`src/rtl/bp_trace_monitor_pkg.sv`:
```
// Shared types and constants for the breakpoint-trace monitor.
// Latency: n/a (types only).
// Backpressure: n/a (types only).
package bp_trace_pkg;

  // Why the design last halted. NONE is only seen between reset and the first halt.
  typedef enum logic [1:0] {
    NONE    = 2'd0,
    BP      = 2'd1,
    STEP    = 2'd2,
    BP_STEP = 2'd3
  } halt_cause_t;

  typedef enum logic {
    RUN  = 1'b0,
    HALT = 1'b1
  } state_t;

  localparam logic [15:0] HIT_COUNT_MAX = 16'hFFFF;

endpackage

```
`src/rtl/bp_trace_monitor_if.sv`:
```
// Trace handshake between instrumented RTL (master) and the monitor (slave).
// Latency: n/a (wires only).
// Backpressure: the slave holds trace_ready low to stall the master while halted.
// Signals: trace_valid/trace_id from master, trace_ready from slave.
interface bp_trace_monitor_if #(
  parameter int ID_WIDTH = 32
);

  logic                trace_valid;
  logic [ID_WIDTH-1:0] trace_id;
  logic                trace_ready;

  modport master (
    output trace_valid,
    output trace_id,
    input  trace_ready
  );

  modport slave (
    input  trace_valid,
    input  trace_id,
    output trace_ready
  );

endinterface

```
`src/rtl/bp_trace_monitor_match_table.sv`:
```
// Programmable breakpoint table: NUM_BP id/enable entries, parallel compare, lowest-index priority.
// Latency: compare is combinational on lookup_id; a write becomes visible one cycle later.
// Backpressure: none; the write port is always accepted.
// Ports: clk/rst_n, cfg_we/cfg_idx/cfg_id/cfg_en write port, lookup_id in, any_hit/hit_idx out.
module bp_match_table #(
  parameter int  ID_WIDTH = 32,
  parameter int  NUM_BP   = 8,
  localparam int IDX_W    = $clog2(NUM_BP)
) (
  input  logic                clk,
  input  logic                rst_n,
  input  logic                cfg_we,
  input  logic [IDX_W-1:0]    cfg_idx,
  input  logic [ID_WIDTH-1:0] cfg_id,
  input  logic                cfg_en,
  input  logic [ID_WIDTH-1:0] lookup_id,
  output logic                any_hit,
  output logic [IDX_W-1:0]    hit_idx
);

  logic [ID_WIDTH-1:0] bp_id [NUM_BP];
  logic [NUM_BP-1:0]   bp_en;
  logic [NUM_BP-1:0]   hit_vec;

  // Compares read the registered table, so a same-cycle write never affects the current lookup.
  always_ff @(posedge clk or negedge rst_n) begin
    if (!rst_n) begin
      for (int i = 0; i < NUM_BP; i++) begin
        bp_id[i] <= '0;
      end
      bp_en <= '0;
    end else if (cfg_we) begin
      bp_id[cfg_idx] <= cfg_id;
      bp_en[cfg_idx] <= cfg_en;
    end
  end

  always_comb begin
    hit_vec = '0;
    for (int i = 0; i < NUM_BP; i++) begin
      hit_vec[i] = bp_en[i] && (bp_id[i] == lookup_id);
    end
  end

  // Scan from the top down so the lowest matching index is the last one written.
  always_comb begin
    hit_idx = '0;
    for (int i = NUM_BP - 1; i >= 0; i--) begin
      if (hit_vec[i]) begin
        hit_idx = IDX_W'(i);
      end
    end
  end

  assign any_hit = |hit_vec;

endmodule

```
`src/rtl/bp_trace_monitor.sv`:
```
// Breakpoint-trace responder: matches trace IDs against a breakpoint table / single-step and stalls on a hit.
// Latency: halt, capture and counters register one cycle after the accepting edge; trace_ready decodes state only.
// Backpressure: trace_ready held low from the cycle after a halting accept until the cycle after resume.
// Ports: clk/rst_n; trace (slave handshake); cfg_* table write; step_en/resume control;
//        halted/halt_id/halt_idx/halt_cause status; hit_count (saturating), trace_count (wrapping).
module bp_trace_monitor
  import bp_trace_pkg::*;
#(
  parameter int  ID_WIDTH = 32,
  parameter int  NUM_BP   = 8,
  localparam int IDX_W    = $clog2(NUM_BP)
) (
  input  logic                clk,
  input  logic                rst_n,
  bp_trace_monitor_if.slave   trace,
  input  logic                cfg_we,
  input  logic [IDX_W-1:0]    cfg_idx,
  input  logic [ID_WIDTH-1:0] cfg_id,
  input  logic                cfg_en,
  input  logic                step_en,
  input  logic                resume,
  output logic                halted,
  output logic [ID_WIDTH-1:0] halt_id,
  output logic [IDX_W-1:0]    halt_idx,
  output logic [1:0]          halt_cause,
  output logic [15:0]         hit_count,
  output logic [31:0]         trace_count
);

  state_t              state_q;
  state_t              state_d;
  halt_cause_t         cause_q;
  logic [15:0]         hit_cnt_q;
  logic [31:0]         trace_cnt_q;
  logic                accept;
  logic                halt_now;
  logic                any_hit;
  logic [IDX_W-1:0]    hit_idx;

  bp_match_table #(
    .ID_WIDTH (ID_WIDTH),
    .NUM_BP   (NUM_BP)
  ) u_match_table (
    .clk       (clk),
    .rst_n     (rst_n),
    .cfg_we    (cfg_we),
    .cfg_idx   (cfg_idx),
    .cfg_id    (cfg_id),
    .cfg_en    (cfg_en),
    .lookup_id (trace.trace_id),
    .any_hit   (any_hit),
    .hit_idx   (hit_idx)
  );

  // Ready depends only on the state register, never on the incoming trace.
  assign trace.trace_ready = (state_q == RUN);
  assign halted            = (state_q == HALT);

  assign accept   = trace.trace_valid && (state_q == RUN);
  assign halt_now = accept && (any_hit || step_en);

  always_ff @(posedge clk or negedge rst_n) begin
    if (!rst_n) begin
      state_q <= RUN;
    end else begin
      state_q <= state_d;
    end
  end

  always_comb begin
    state_d = state_q;
    case (state_q)
      RUN:     if (halt_now) state_d = HALT;
      HALT:    if (resume)   state_d = RUN;
      default: state_d = RUN;
    endcase
  end

  // Halt record persists through HALT and after resume until the next halting accept.
  always_ff @(posedge clk or negedge rst_n) begin
    if (!rst_n) begin
      halt_id  <= '0;
      halt_idx <= '0;
      cause_q  <= NONE;
    end else if (halt_now) begin
      halt_id  <= trace.trace_id;
      halt_idx <= any_hit ? hit_idx : '0;
      cause_q  <= halt_cause_t'({step_en, any_hit});
    end
  end

  assign halt_cause = cause_q;

  always_ff @(posedge clk or negedge rst_n) begin
    if (!rst_n) begin
      hit_cnt_q   <= '0;
      trace_cnt_q <= '0;
    end else begin
      if (halt_now && (hit_cnt_q != HIT_COUNT_MAX)) begin
        hit_cnt_q <= hit_cnt_q + 16'd1;
      end
      if (accept) begin
        trace_cnt_q <= trace_cnt_q + 32'd1;
      end
    end
  end

  assign hit_count   = hit_cnt_q;
  assign trace_count = trace_cnt_q;

endmodule

```
`src/flat_wrapper.sv`:
```
// flat-port wrapper written by rule: the top's interface ports become plain ports
module bp_trace_monitor_flat import bp_trace_pkg::*;
#(
  parameter int  ID_WIDTH = 32,
  parameter int  NUM_BP   = 8,
  localparam int IDX_W    = $clog2(NUM_BP)
)
  (clk, rst_n, cfg_we, cfg_idx, cfg_id, cfg_en, step_en, resume, halted, halt_id, halt_idx, halt_cause, hit_count, trace_count, trace_trace_valid, trace_trace_id, trace_trace_ready);
  bp_trace_monitor_if #(.ID_WIDTH(ID_WIDTH)) trace_i ();
  input  logic clk;
  input  logic rst_n;
  input  logic cfg_we;
  input  logic [IDX_W-1:0] cfg_idx;
  input  logic [ID_WIDTH-1:0] cfg_id;
  input  logic cfg_en;
  input  logic step_en;
  input  logic resume;
  output logic halted;
  output logic [ID_WIDTH-1:0] halt_id;
  output logic [IDX_W-1:0] halt_idx;
  output logic [1:0] halt_cause;
  output logic [15:0] hit_count;
  output logic [31:0] trace_count;
  input wire logic [$bits(trace_i.trace_valid)-1:0] trace_trace_valid;
  input wire logic [$bits(trace_i.trace_id)-1:0] trace_trace_id;
  output wire logic [$bits(trace_i.trace_ready)-1:0] trace_trace_ready;
  assign trace_i.trace_valid = trace_trace_valid;
  assign trace_i.trace_id = trace_trace_id;
  assign trace_trace_ready = trace_i.trace_ready;
  bp_trace_monitor #(.ID_WIDTH(ID_WIDTH), .NUM_BP(NUM_BP)) u_core (.clk(clk), .rst_n(rst_n), .trace(trace_i), .cfg_we(cfg_we), .cfg_idx(cfg_idx), .cfg_id(cfg_id), .cfg_en(cfg_en), .step_en(step_en), .resume(resume), .halted(halted), .halt_id(halt_id), .halt_idx(halt_idx), .halt_cause(halt_cause), .hit_count(hit_count), .trace_count(trace_count));
endmodule
```
`config.mk`:
```
export PLATFORM = asap7
export DESIGN_NAME = bp_trace_monitor_flat
export DESIGN_NICKNAME = d
export VERILOG_FILES = /design/src/rtl/bp_trace_monitor_pkg.sv /design/src/rtl/bp_trace_monitor_if.sv /design/src/rtl/bp_trace_monitor_match_table.sv /design/src/rtl/bp_trace_monitor.sv /design/src/flat_wrapper.sv
export SDC_FILE = /design/constraint.sdc
export NUM_CORES = 1
export LEC_CHECK = 0
export ABC_AREA = 1
export BUFFER_PORTS_ARGS = -buffer_cell BUFx2_ASAP7_75t_R
export CAP_MARGIN = 10
export CORE_MARGIN = 1
export CORE_UTILIZATION = 45
export CORNER = BC
export DETAILED_ROUTE_END_ITERATION = 10
export PLACE_DENSITY = 0.76
export SYNTH_ARGS = -nofsm -noshare
export SYNTH_HDL_FRONTEND = slang
export SYNTH_SLANG_ARGS = --single-unit
```
`constraint.sdc`:
```
# times in ps, capacitances in fF
create_clock -name clk -period 270 [get_ports clk]
set_clock_uncertainty 5 [all_clocks]
set_input_delay 13.5 -clock clk [delete_from_list [all_inputs] [get_ports clk]]
set_output_delay 13.5 -clock clk [all_outputs]
set_load 1 [all_outputs]
```
[Word level (Yosys, flattened, before mapping)]
Cells that the tools add are included.
Storage, ports and cells
  bits in read-only memories: 0
  memory bits (writable): 0
  word-level logic and storage cells: 65
  memories kept: 0
  latch bits: 0
  bits in registers: 350
Operators by class
  div/mod/pow operators: 0
  mux-type cells: 18
  add/sub/neg operators: 2
  order comparisons: 4
  eq/ne operators: 9
  bitwise gates (word level): 2
  multipliers: 0
  shifts and indexed selects: 0
  reductions and logical operators: 15
Operators with widths (number)
  $bwmux W256: 1
  $eq A32 B32 Y1: 8
  $demux W32 S3: 1
  $add A32 B1 Y32 const B: 1
  $mux W32: 1
  $mux W3: 9
  $add A16 B1 Y16 const B: 1
  $ne A16 B16 Y1 const B: 1
  $logic_and A1 B1 Y1: 13
  $bwmux W8: 1
  $reduce_or A8 Y1: 1
  $ge A4 B4 Y1 const B: 1
  $lt A3 B4 Y1 const B: 1
  $lt A4 B1 Y1 const B: 1
  $not A3 Y4: 1
  $demux W1 S3: 1
  $ge A3 B1 Y1 const B: 1
  $mux W1: 3
  $pmux W1 S2: 1
  $logic_or A1 B1 Y1: 1
  $not A1 Y1: 1

[Longest topological paths before layout]
Gate-level depths: netlist of run 1.
  word-level depth: 11
  depth in mapped cells: 17
  mapped depth without buffers: 14

[By module]
From an unflattened synthesis of run 1, not the netlist that was laid out.
Unflattened totals
  cell total of the unflattened synthesis: 2081
  area total of the unflattened synthesis: 296.543 sq um
Modules (own cells, without submodules)
  bp_match_table: times used 1, area an instance 227.652 sq um, cells an instance 1588
  bp_trace_monitor: times used 1, area an instance 68.890 sq um, cells an instance 493

[Worst setup path after synthesis of run 1]
Ideal clock, no wire load.
  kind: reg-to-reg
  start point: register u_core.u_match_table.bp_id[144] in the netlist's numbering
  end point: register u_core.hit_cnt_q[10], in the netlist u_core.hit_count[10]
  setup time: 14.9 ps
  data required time: 250.1 ps
  buffers on the path: 2
  arrival time: 241.2 ps
  setup slack: 8.8 ps
  clock period less this slack: 261.2 ps
  stages on the path, launching flop included: 17
  cell sequence: DFFASRHQNx1 OR2x2 NAND2x1 INVx1 NAND2x1 NOR2x1 NAND2x1 NOR2x1 NAND2x1 NAND2x1 NOR2x1 NAND2x1 OAI21x1 BUFx6f BUFx12f OAI21x1 NAND2x2
On the way
  word-level cells in the longest chain between the ends: 6
Ends and longest elaborated chain
  start, declared: line bp_trace_monitor_match_table.sv:21  | logic [ID_WIDTH-1:0] bp_id [NUM_BP];
  start signal, assigned by index: line bp_trace_monitor_match_table.sv:33  | bp_id[cfg_idx] <= cfg_id;
  $eq A32 B32 Y1: line bp_trace_monitor_match_table.sv:41  | hit_vec[i] = bp_en[i] && (bp_id[i] == lookup_id);
  $logic_and A1 B1 Y1: line bp_trace_monitor_match_table.sv:41
  $reduce_or A8 Y1: line bp_trace_monitor_match_table.sv:55  | assign any_hit = |hit_vec;
  $logic_or A1 B1 Y1: line bp_trace_monitor.sv:60  | assign halt_now = accept && (any_hit || step_en);
  $logic_and A1 B1 Y1: line bp_trace_monitor.sv:60
  $logic_and A1 B1 Y1: line bp_trace_monitor.sv:99  | if (halt_now && (hit_cnt_q != HIT_COUNT_MAX)) begin
  end signal, assigned: line bp_trace_monitor.sv:100  | hit_cnt_q <= hit_cnt_q + 16'd1;
  end, declared: line bp_trace_monitor.sv:33  | logic [15:0] hit_cnt_q;
No other way between the ends.
A chain may end at the register's enable or synchronous reset.

[Worst setup path after layout of run 1]
  start point: register u_core.u_match_table.bp_id[154] in the netlist's numbering
  end point: register u_core.hit_cnt_q[8], in the netlist u_core.hit_count[8]
Same word-level chain as after synthesis.

==> results of run 1 <==
[synthesized netlist by cell type (11+ instances only)]
| master | n | area [sq um] |
|---|---|---|
| XOR2x2 | 137 | 21.97 |
| OAI21x1 | 134 | 15.63 |
| AOI22x1 | 38 | 5.540 |
| NAND3x1 | 59 | 9.462 |
| NAND2x1 | 732 | 64.04 |
| BUFx2 | 115 | 8.384 |
| XNOR2x2 | 24 | 3.849 |
| BUFx12f | 17 | 4.461 |
| BUFx3 | 14 | 1.225 |
| AO21x1 | 69 | 6.036 |
| BUFx4f | 11 | 1.283 |
| OAI22x1 | 31 | 4.520 |
| BUFx6f | 41 | 5.978 |
| NAND2x2 | 13 | 1.895 |
| DFFASRHQNx1 | 350 | 132.7 |
| OA21x2 | 237 | 24.19 |
| NOR2x1 | 575 | 50.30 |
| NOR3x1 | 43 | 6.896 |
| AND3x1 | 47 | 4.112 |
| AOI21x1 | 41 | 4.782 |
| INVx1 | 293 | 12.82 |
| AND2x2 | 63 | 5.511 |
[logic make-up after synthesis]
kind of cell,count (synthesis)
AO/OA/AOI/OAI,555
XOR/XNOR,165
buffers and inverters,499
flip-flops,350
other,1
AND/OR/NAND/NOR,1551
[critical path, cell delays in order (launching register included)]
cell and delay (ps):
DFFASRHQNx1 53, BUFx3 20, XOR2x2 25, AND2x4 15
NAND2x2 6, NOR2x1 9, NAND2x1 9, NOR3x1 16
NOR2x1 16, NAND2x1 13, OAI21x1 17, AOI21x1 19
BUFx6f 22, NAND2x2 9, NAND2x2 9
[per-stage QoR]
step,TNS (ps),util [%],setup WS (ps)
3_3_place_gp,-354.4,53.80,-9.436
3_5_place_dp,-514.8,53.80,-13.88
2_1_floorplan,0,-,8.816
6_report,-967.9,57.22,-22.37
5_1_grt,-1090,57.22,-26.05
4_1_cts,-337.8,56.62,-11.81
[power groups by stage]
stage | registers [mW] | clock network (mW) | logic, mW
finish | 2.56 | 1.62 | 3.92
floorplan | 2.56 | 0 | 2.64
CTS | 2.56 | 1.62 | 3.81
global placement | 2.59 | 0 | 3.66
detailed placement | 2.59 | 0 | 3.69
global route | 2.57 | 1.67 | 4.05
[state kept, by name (all words and copies together) (netlist names)]
signal and cells:
u_core.hit_count 16, u_core.halted 1, u_core.halt_idx 3, u_core.u_match_table.bp_id 256
u_core.u_match_table.bp_en 8, u_core.trace_count 32, u_core.halt_id 32, u_core.halt_cause 2
[cell type report]
type	count	area share, %
well taps	276	1.592
tie cells	350	3.028
inverters	301	2.633
clock buffers	29	1.557
clock inverters	9	0.2653
repair buffers	1043	18.40
flip-flops and latches	350	26.24
multi-input cells	2271	46.28
[per-layer routing]
metal | wire length [um] | up-vias
M5 | 350 | 6
M2 | 3832 | 17910
M3 | 5954 | 2770
M7 | 6 | -
M4 | 2351 | 270
M6 | 5 | 2
M1 | - | 11750
[repair_timing]
action	in CTS	in global routing
hold buffers	196	1
endpoints found under the hold margin	667	2
pin swaps	15	77
setup buffers	7	33
cloned	1	3
endpoints found under the setup margin	48	53
gates resized for setup	16	44
[final timing paths]
path / from / to / slack [ps]
max in group asynchronous: rst_n / u_core.u_match_table.bp_id[235] / 148
setup / recovery: u_core.u_match_table.bp_id[154] / u_core.hit_count[8] / -22
hold / removal: cfg_id[12] / u_core.u_match_table.bp_id[172] / -0.5
setup reg to reg: u_core.u_match_table.bp_id[154] / u_core.hit_count[8] / -22
hold reg to reg: u_core.halt_id[4] / u_core.halt_id[4] / 34
min in group asynchronous: rst_n / u_core.u_match_table.bp_id[111] / 5
[placed cells by master, fill, tap and decap left out, drive strengths merged, types with 4 or more instances in the layout]
cell       instances
AND2              63
AOI21             41
INV              308
OA21             237
TIEHI            350
XOR2             140
XNOR2             25
OAI22             31
AND3              47
BUF             1072
NAND3             59
NAND2            745
DFFASRHQN        350
OR2                4
AND4               7
OAI21            134
AO21              70
AOI22             38
NOR2             580
NOR3              43
==> results_dict.tcl, run 1 <==
set metrics [dict create \
    finalCritPeriodShare_pct 108.3 \
    first_pass_iters 4 \
    start_util_pct 45.22 \
    yosysWarningCount 1 \
    power.total_mw 8.095 \
    clock.fmax_mhz 3420 \
    min_path_type "primary input to flip-flop" \
    seq_area_sq_um 132.7 \
    p_leak_nw 297.3 \
    fin_cells 4629 \
    gp_congestion 0.6520 \
    syn_to_final_growth_pct 26.53 \
    critPathRequiredTime_ps 320 \
    finalMaxSlewViolations 0 \
    synth_xor_area_share_pct 6.637 \
    drc 0 \
    setup_violations 52 \
    synthSimpleGateAreaFrac_pct 36.12 \
    routed-via-count 32710 \
    fin_crit_ps 292.4 \
    arrival_ps 342 \
    hold_violations 1 \
    p_int_mw 5.024 \
    switching_share_pct 37.94 \
    place_hpwl_um 9170 \
    grt_pass1_wl_um 17480 \
    dp.cells 4352 \
    seqPwrFrac_pct 31.6 \
    worst_slew_pin_slew_ps 144.3 \
    cp_max_fo 7 \
    r2r_cells 14 \
    layout_setup_ws_ps -22.37 \
    synth_area_sq_um 399.6 \
    start_kind "flip-flop" \
    postSynthAreaPerCell_sq_um 0.1280 \
    nets 4412 \
    ys_async_sr_fraction_pct 100.0 \
    p_per_area_mw_per_mm2 16010 \
    top_usage_layer "M2" \
    dieArea_sq_mm 0.001011 \
    grt-ovfl-total 0 \
    fp-row-count 110 \
    cts_root_buffer "BUFx8" \
    gr-usage-m2_pct 33.84 \
    fp.dieW_um 31.80 \
    multi_input_area_sq_um 234.0 \
    clockPowerShare_pct 20.0 \
    grt_usage_pct 14.54 \
    diodes 0 \
    maxCapViolCount 0 \
    routedWlPerCell_um 2.701 \
    synth_compound_area_share_pct 15.37 \
    pwr-share-comb_pct 48.4 \
    p_sw_mw 3.071 \
    port_buffers 160 \
    cts_tree "built" \
    clk_latency_ps 75 \
    ant_nets 0 \
    cts.htree.levels 1 \
    post_synth_inst_count 3121 \
    maxSlewHeadroom_pct 54.91 \
    final_area_sq_um 505.6 \
    clk_path_buf_depth 3 \
    drive_gt1_share_pct 36.87 \
    crit_type "flip-flop to flip-flop" \
    drt_iter0_markers 609 \
    rsz0062_at_grt "yes" \
    via_per_inst 7.065 \
    ys_seq_area_share_pct 33.20 \
    vdd_drop_max_uv 7545 \
    grt_max_degree 66 \
    core_sq_um 883.7 \
    synth_comb_area_leader "simple AND/OR/NAND/NOR gates" \
    fillers 4488 \
    path_clk_slew_ps 17 \
    grt_pass1_vias 28000 \
    grt_use_m3_pct 29.38 \
    fp.dieH_um 31.80 \
    numCtsBuffers 21 \
    dpl-instance-area_sq_um 475.4 \
    synth-seq-cells 350 \
    yosysUniqueCellTypes 35 \
    io_pins 161 \
    whs_path_depth 6 \
    m4_usage_pct 5.538 \
    violations "negative hold slack, negative setup slack" \
    totalWireLength_um 12500 \
    clkSinkCount 350 \
    holdWs_ps -0.5286 \
    synthAdderAreaFrac_pct 0 \
    synth_ff_type "DFFASRHQNx1" \
    endpoint_kind "flip-flop" \
    status "finished with violations" \
]
(Power assumes the default switching activity.)
==> inputs of run 2 (changes only) <==
--- a/config.mk
+++ b/config.mk
@@ -12,7 +12,7 @@
 export CORE_UTILIZATION = 45
 export CORNER = BC
 export DETAILED_ROUTE_END_ITERATION = 10
-export PLACE_DENSITY = 0.76
+export PLACE_DENSITY = 0.74
 export SYNTH_ARGS = -nofsm -noshare
 export SYNTH_HDL_FRONTEND = slang
 export SYNTH_SLANG_ARGS = --single-unit
==> constraint.sdc (replaced) <==
# times in ps, capacitances in fF
create_clock -name clk -period 354 [get_ports clk]
set_clock_uncertainty 5 [all_clocks]
set_input_delay 17.7 -clock clk [delete_from_list [all_inputs] [get_ports clk]]
set_output_delay 17.7 -clock clk [all_outputs]
set_load 1 [all_outputs]
==> run 2 against run 1 <==
Net effect: the flow now finishes without violations; final cell count is 13% lower; maximum frequency down 8.8%; sequential share of layout area is 3.6 points higher; largest power group unchanged; non-clock buffer count down 616; count of clock-buffer cells in the layout up 1; global-route usage fell by 1.0 points; highest routed layer is now M5; core utilization down 6.9 points; flip-flop and latch count unchanged.
==> results_dict.tcl, run 2 (synthesis results as in run 1) <==
set metrics [dict create \
    most-common-layout-cells "724 x NAND2x1, 575 x NOR2x1, 350 x DFFASRHQNx1, 350 x TIEHIx1, 340 x BUFx2" \
    routedWlPerCell_um 2.877 \
    grt_pass1_vias 24750 \
    dieArea_sq_mm 0.001011 \
    rsz0062_at_grt "no" \
    slowest_delay_ps 58 \
    drc 0 \
    io_pins 161 \
    finalMaxSlewViolations 0 \
    via_per_inst 7.368 \
    finalCritPeriodShare_pct 90.58 \
    critPathRequiredTime_ps 413 \
    port_buffers 160 \
    status "finished clean" \
    grt_max_degree 91 \
    core_sq_um 883.7 \
    critPathBufInv 3 \
    largest_reg_flops 256 \
    setup_tns_ps 0 \
    cts_tree "built" \
    syn_to_final_growth_pct 11.24 \
    start_kind "flip-flop" \
    clk_path_buf_depth 3 \
    fin_crit_ps 320.7 \
    maxSlewHeadroom_pct 51.20 \
    place_hpwl_um 8304 \
    diodes 0 \
    largest-register "u_core.u_match_table.bp_id" \
    maxCapViolCount 0 \
    p_per_area_mw_per_mm2 12380 \
    cts_resized 0 \
    endpoint_kind "flip-flop" \
    setup_violations 0 \
    hold_violations 0 \
    clkSinkCount 350 \
    worstPathCellList "NAND2x1, INVx1, NOR2x1, NAND2x1, NOR2x1, NAND2x1, NOR2x1, NAND3x1, NAND2x1, NOR2x1, NAND2x1, OAI21x1, BUFx6f, NAND2x1, OAI21x1, BUFx2" \
    post-cts-setup-buffer-count 0 \
    vdd_drop_max_uv 5033 \
    fp-row-count 110 \
    routed-via-count 29570 \
    cts_root_buffer "BUFx8" \
    layout_setup_ws_ps 33.33 \
    totalWireLength_um 11550 \
    nets 3796 \
    fp.dieW_um 31.80 \
    clock.fmax_mhz 3118 \
    fp.dieH_um 31.80 \
    min_path_type "primary input to flip-flop" \
    fillers 4740 \
    clk_latency_ps 75 \
    first_pass_iters 4 \
    final_common_cell "NAND2x1" \
    gp_congestion 0.6340 \
    cp_max_fo 33 \
    arrival_ps 380 \
    drive_gt1_share_pct 25.85 \
    grt_pass1_wl_um 16160 \
    cts.htree.levels 1 \
    power.total_mw 5.503 \
    grt_usage_pct 13.52 \
    path_clk_slew_ps 15 \
    slowest_stage "DFFASRHQNx1" \
    worst_path_dominant_cell_family "simple AND/OR/NAND/NOR gates" \
    grt-ovfl-total 0 \
    pre_cts_slack_ps 36.59 \
    start_util_pct 45.22 \
    ant_nets 0 \
    crit_top_cell "NAND2x1" \
    crit_type "flip-flop to flip-flop" \
    numCtsBuffers 21 \
    drt_iter0_markers 711 \
    p_leak_nw 242.8 \
    worst_slew_pin_slew_ps 156.1 \
]
[run 2: cell types whose count changed in the layout (fill, tap and decap cells not counted), sizes merged]
cell,delta
CKINVDC,-1
BUF,-615
[run 2: timing repair]
item	4_1_cts	5_1_grt
hold endpoints to repair	495	0
endpoints found under the setup margin	0	0
hold buffers	176	0
[run 2: power breakdown]
group | switching [mW] | internal (mW) | leakage (nW)
logic | 1.19 | 1.06 | 193
clock network | 0.566 | 0.609 | 7.98
registers | 0.413 | 1.66 | 42.0
[run 2: per-stage QoR]
step / hold WS (ps) / utilization (%) / instances / instance area [sq um]
after CTS: 0.08558 / 50.30 / 4013 / 444.5
after detailed placement: 19.87 / 47.89 / 3799 / 423.2
after floorplan: -4.204 / - / 3470 / 414.9
after global placement: 20.47 / 47.89 / 3799 / 423.2
final: 3.482 / 50.30 / 4013 / 444.5
after global routing: 2.149 / 50.30 / 4013 / 444.5
[run 2: worst min-delay path: cells and delay by family]
family,cells,cell delay (ps)
buffers and inverters,4,52
AO/OA/AOI/OAI,1,13
AND/OR/NAND/NOR,1,9
[run 2: final timing paths]
| path | startpoint | to | slack [ps] | cells after the start |
|---|---|---|---|---|
| worst max-delay path | u_core.u_match_table.bp_id[214] | u_core.halt_id[15] | 33 | 16 |
| worst min-delay path | cfg_id[31] | u_core.u_match_table.bp_id[127] | 3 | 6 |
| worst max register to register | u_core.u_match_table.bp_id[214] | u_core.halt_id[15] | 33 | 16 |
| worst min register to register | u_core.halt_id[8] | u_core.halt_id[8] | 33 | 1 |
| max in group asynchronous | rst_n | u_core.u_match_table.bp_id[67] | 256 | 6 |
| min in group asynchronous | rst_n | u_core.u_match_table.bp_id[100] | 10 | 5 |
[run 2: layout make-up]
type | count | area [sq um] | share of cell area, %
flip-flops and latches | 350 | 132.7 | 29.85
inverters | 301 | 13.28 | 2.988
clock buffers | 30 | 7.538 | 1.696
multi-input cells | 2271 | 232.7 | 52.36
repair buffers | 427 | 33.96 | 7.639
tie cells | 350 | 15.31 | 3.444
well taps | 276 | 8.048 | 1.810
clock inverters | 8 | 0.9769 | 0.2198
[run 2: per-layer routing]
metal  vias to the layer above  wire length (um)  global-route usage [%]
M1                       10520                 -                       -
M2                       16370              3790                   32.28
M3                        2465              5373                   26.51
M4                         219              2015                   4.962
M5                           0               366                   2.568
M6                           0                 0                       0
M7                           -                 0                       0
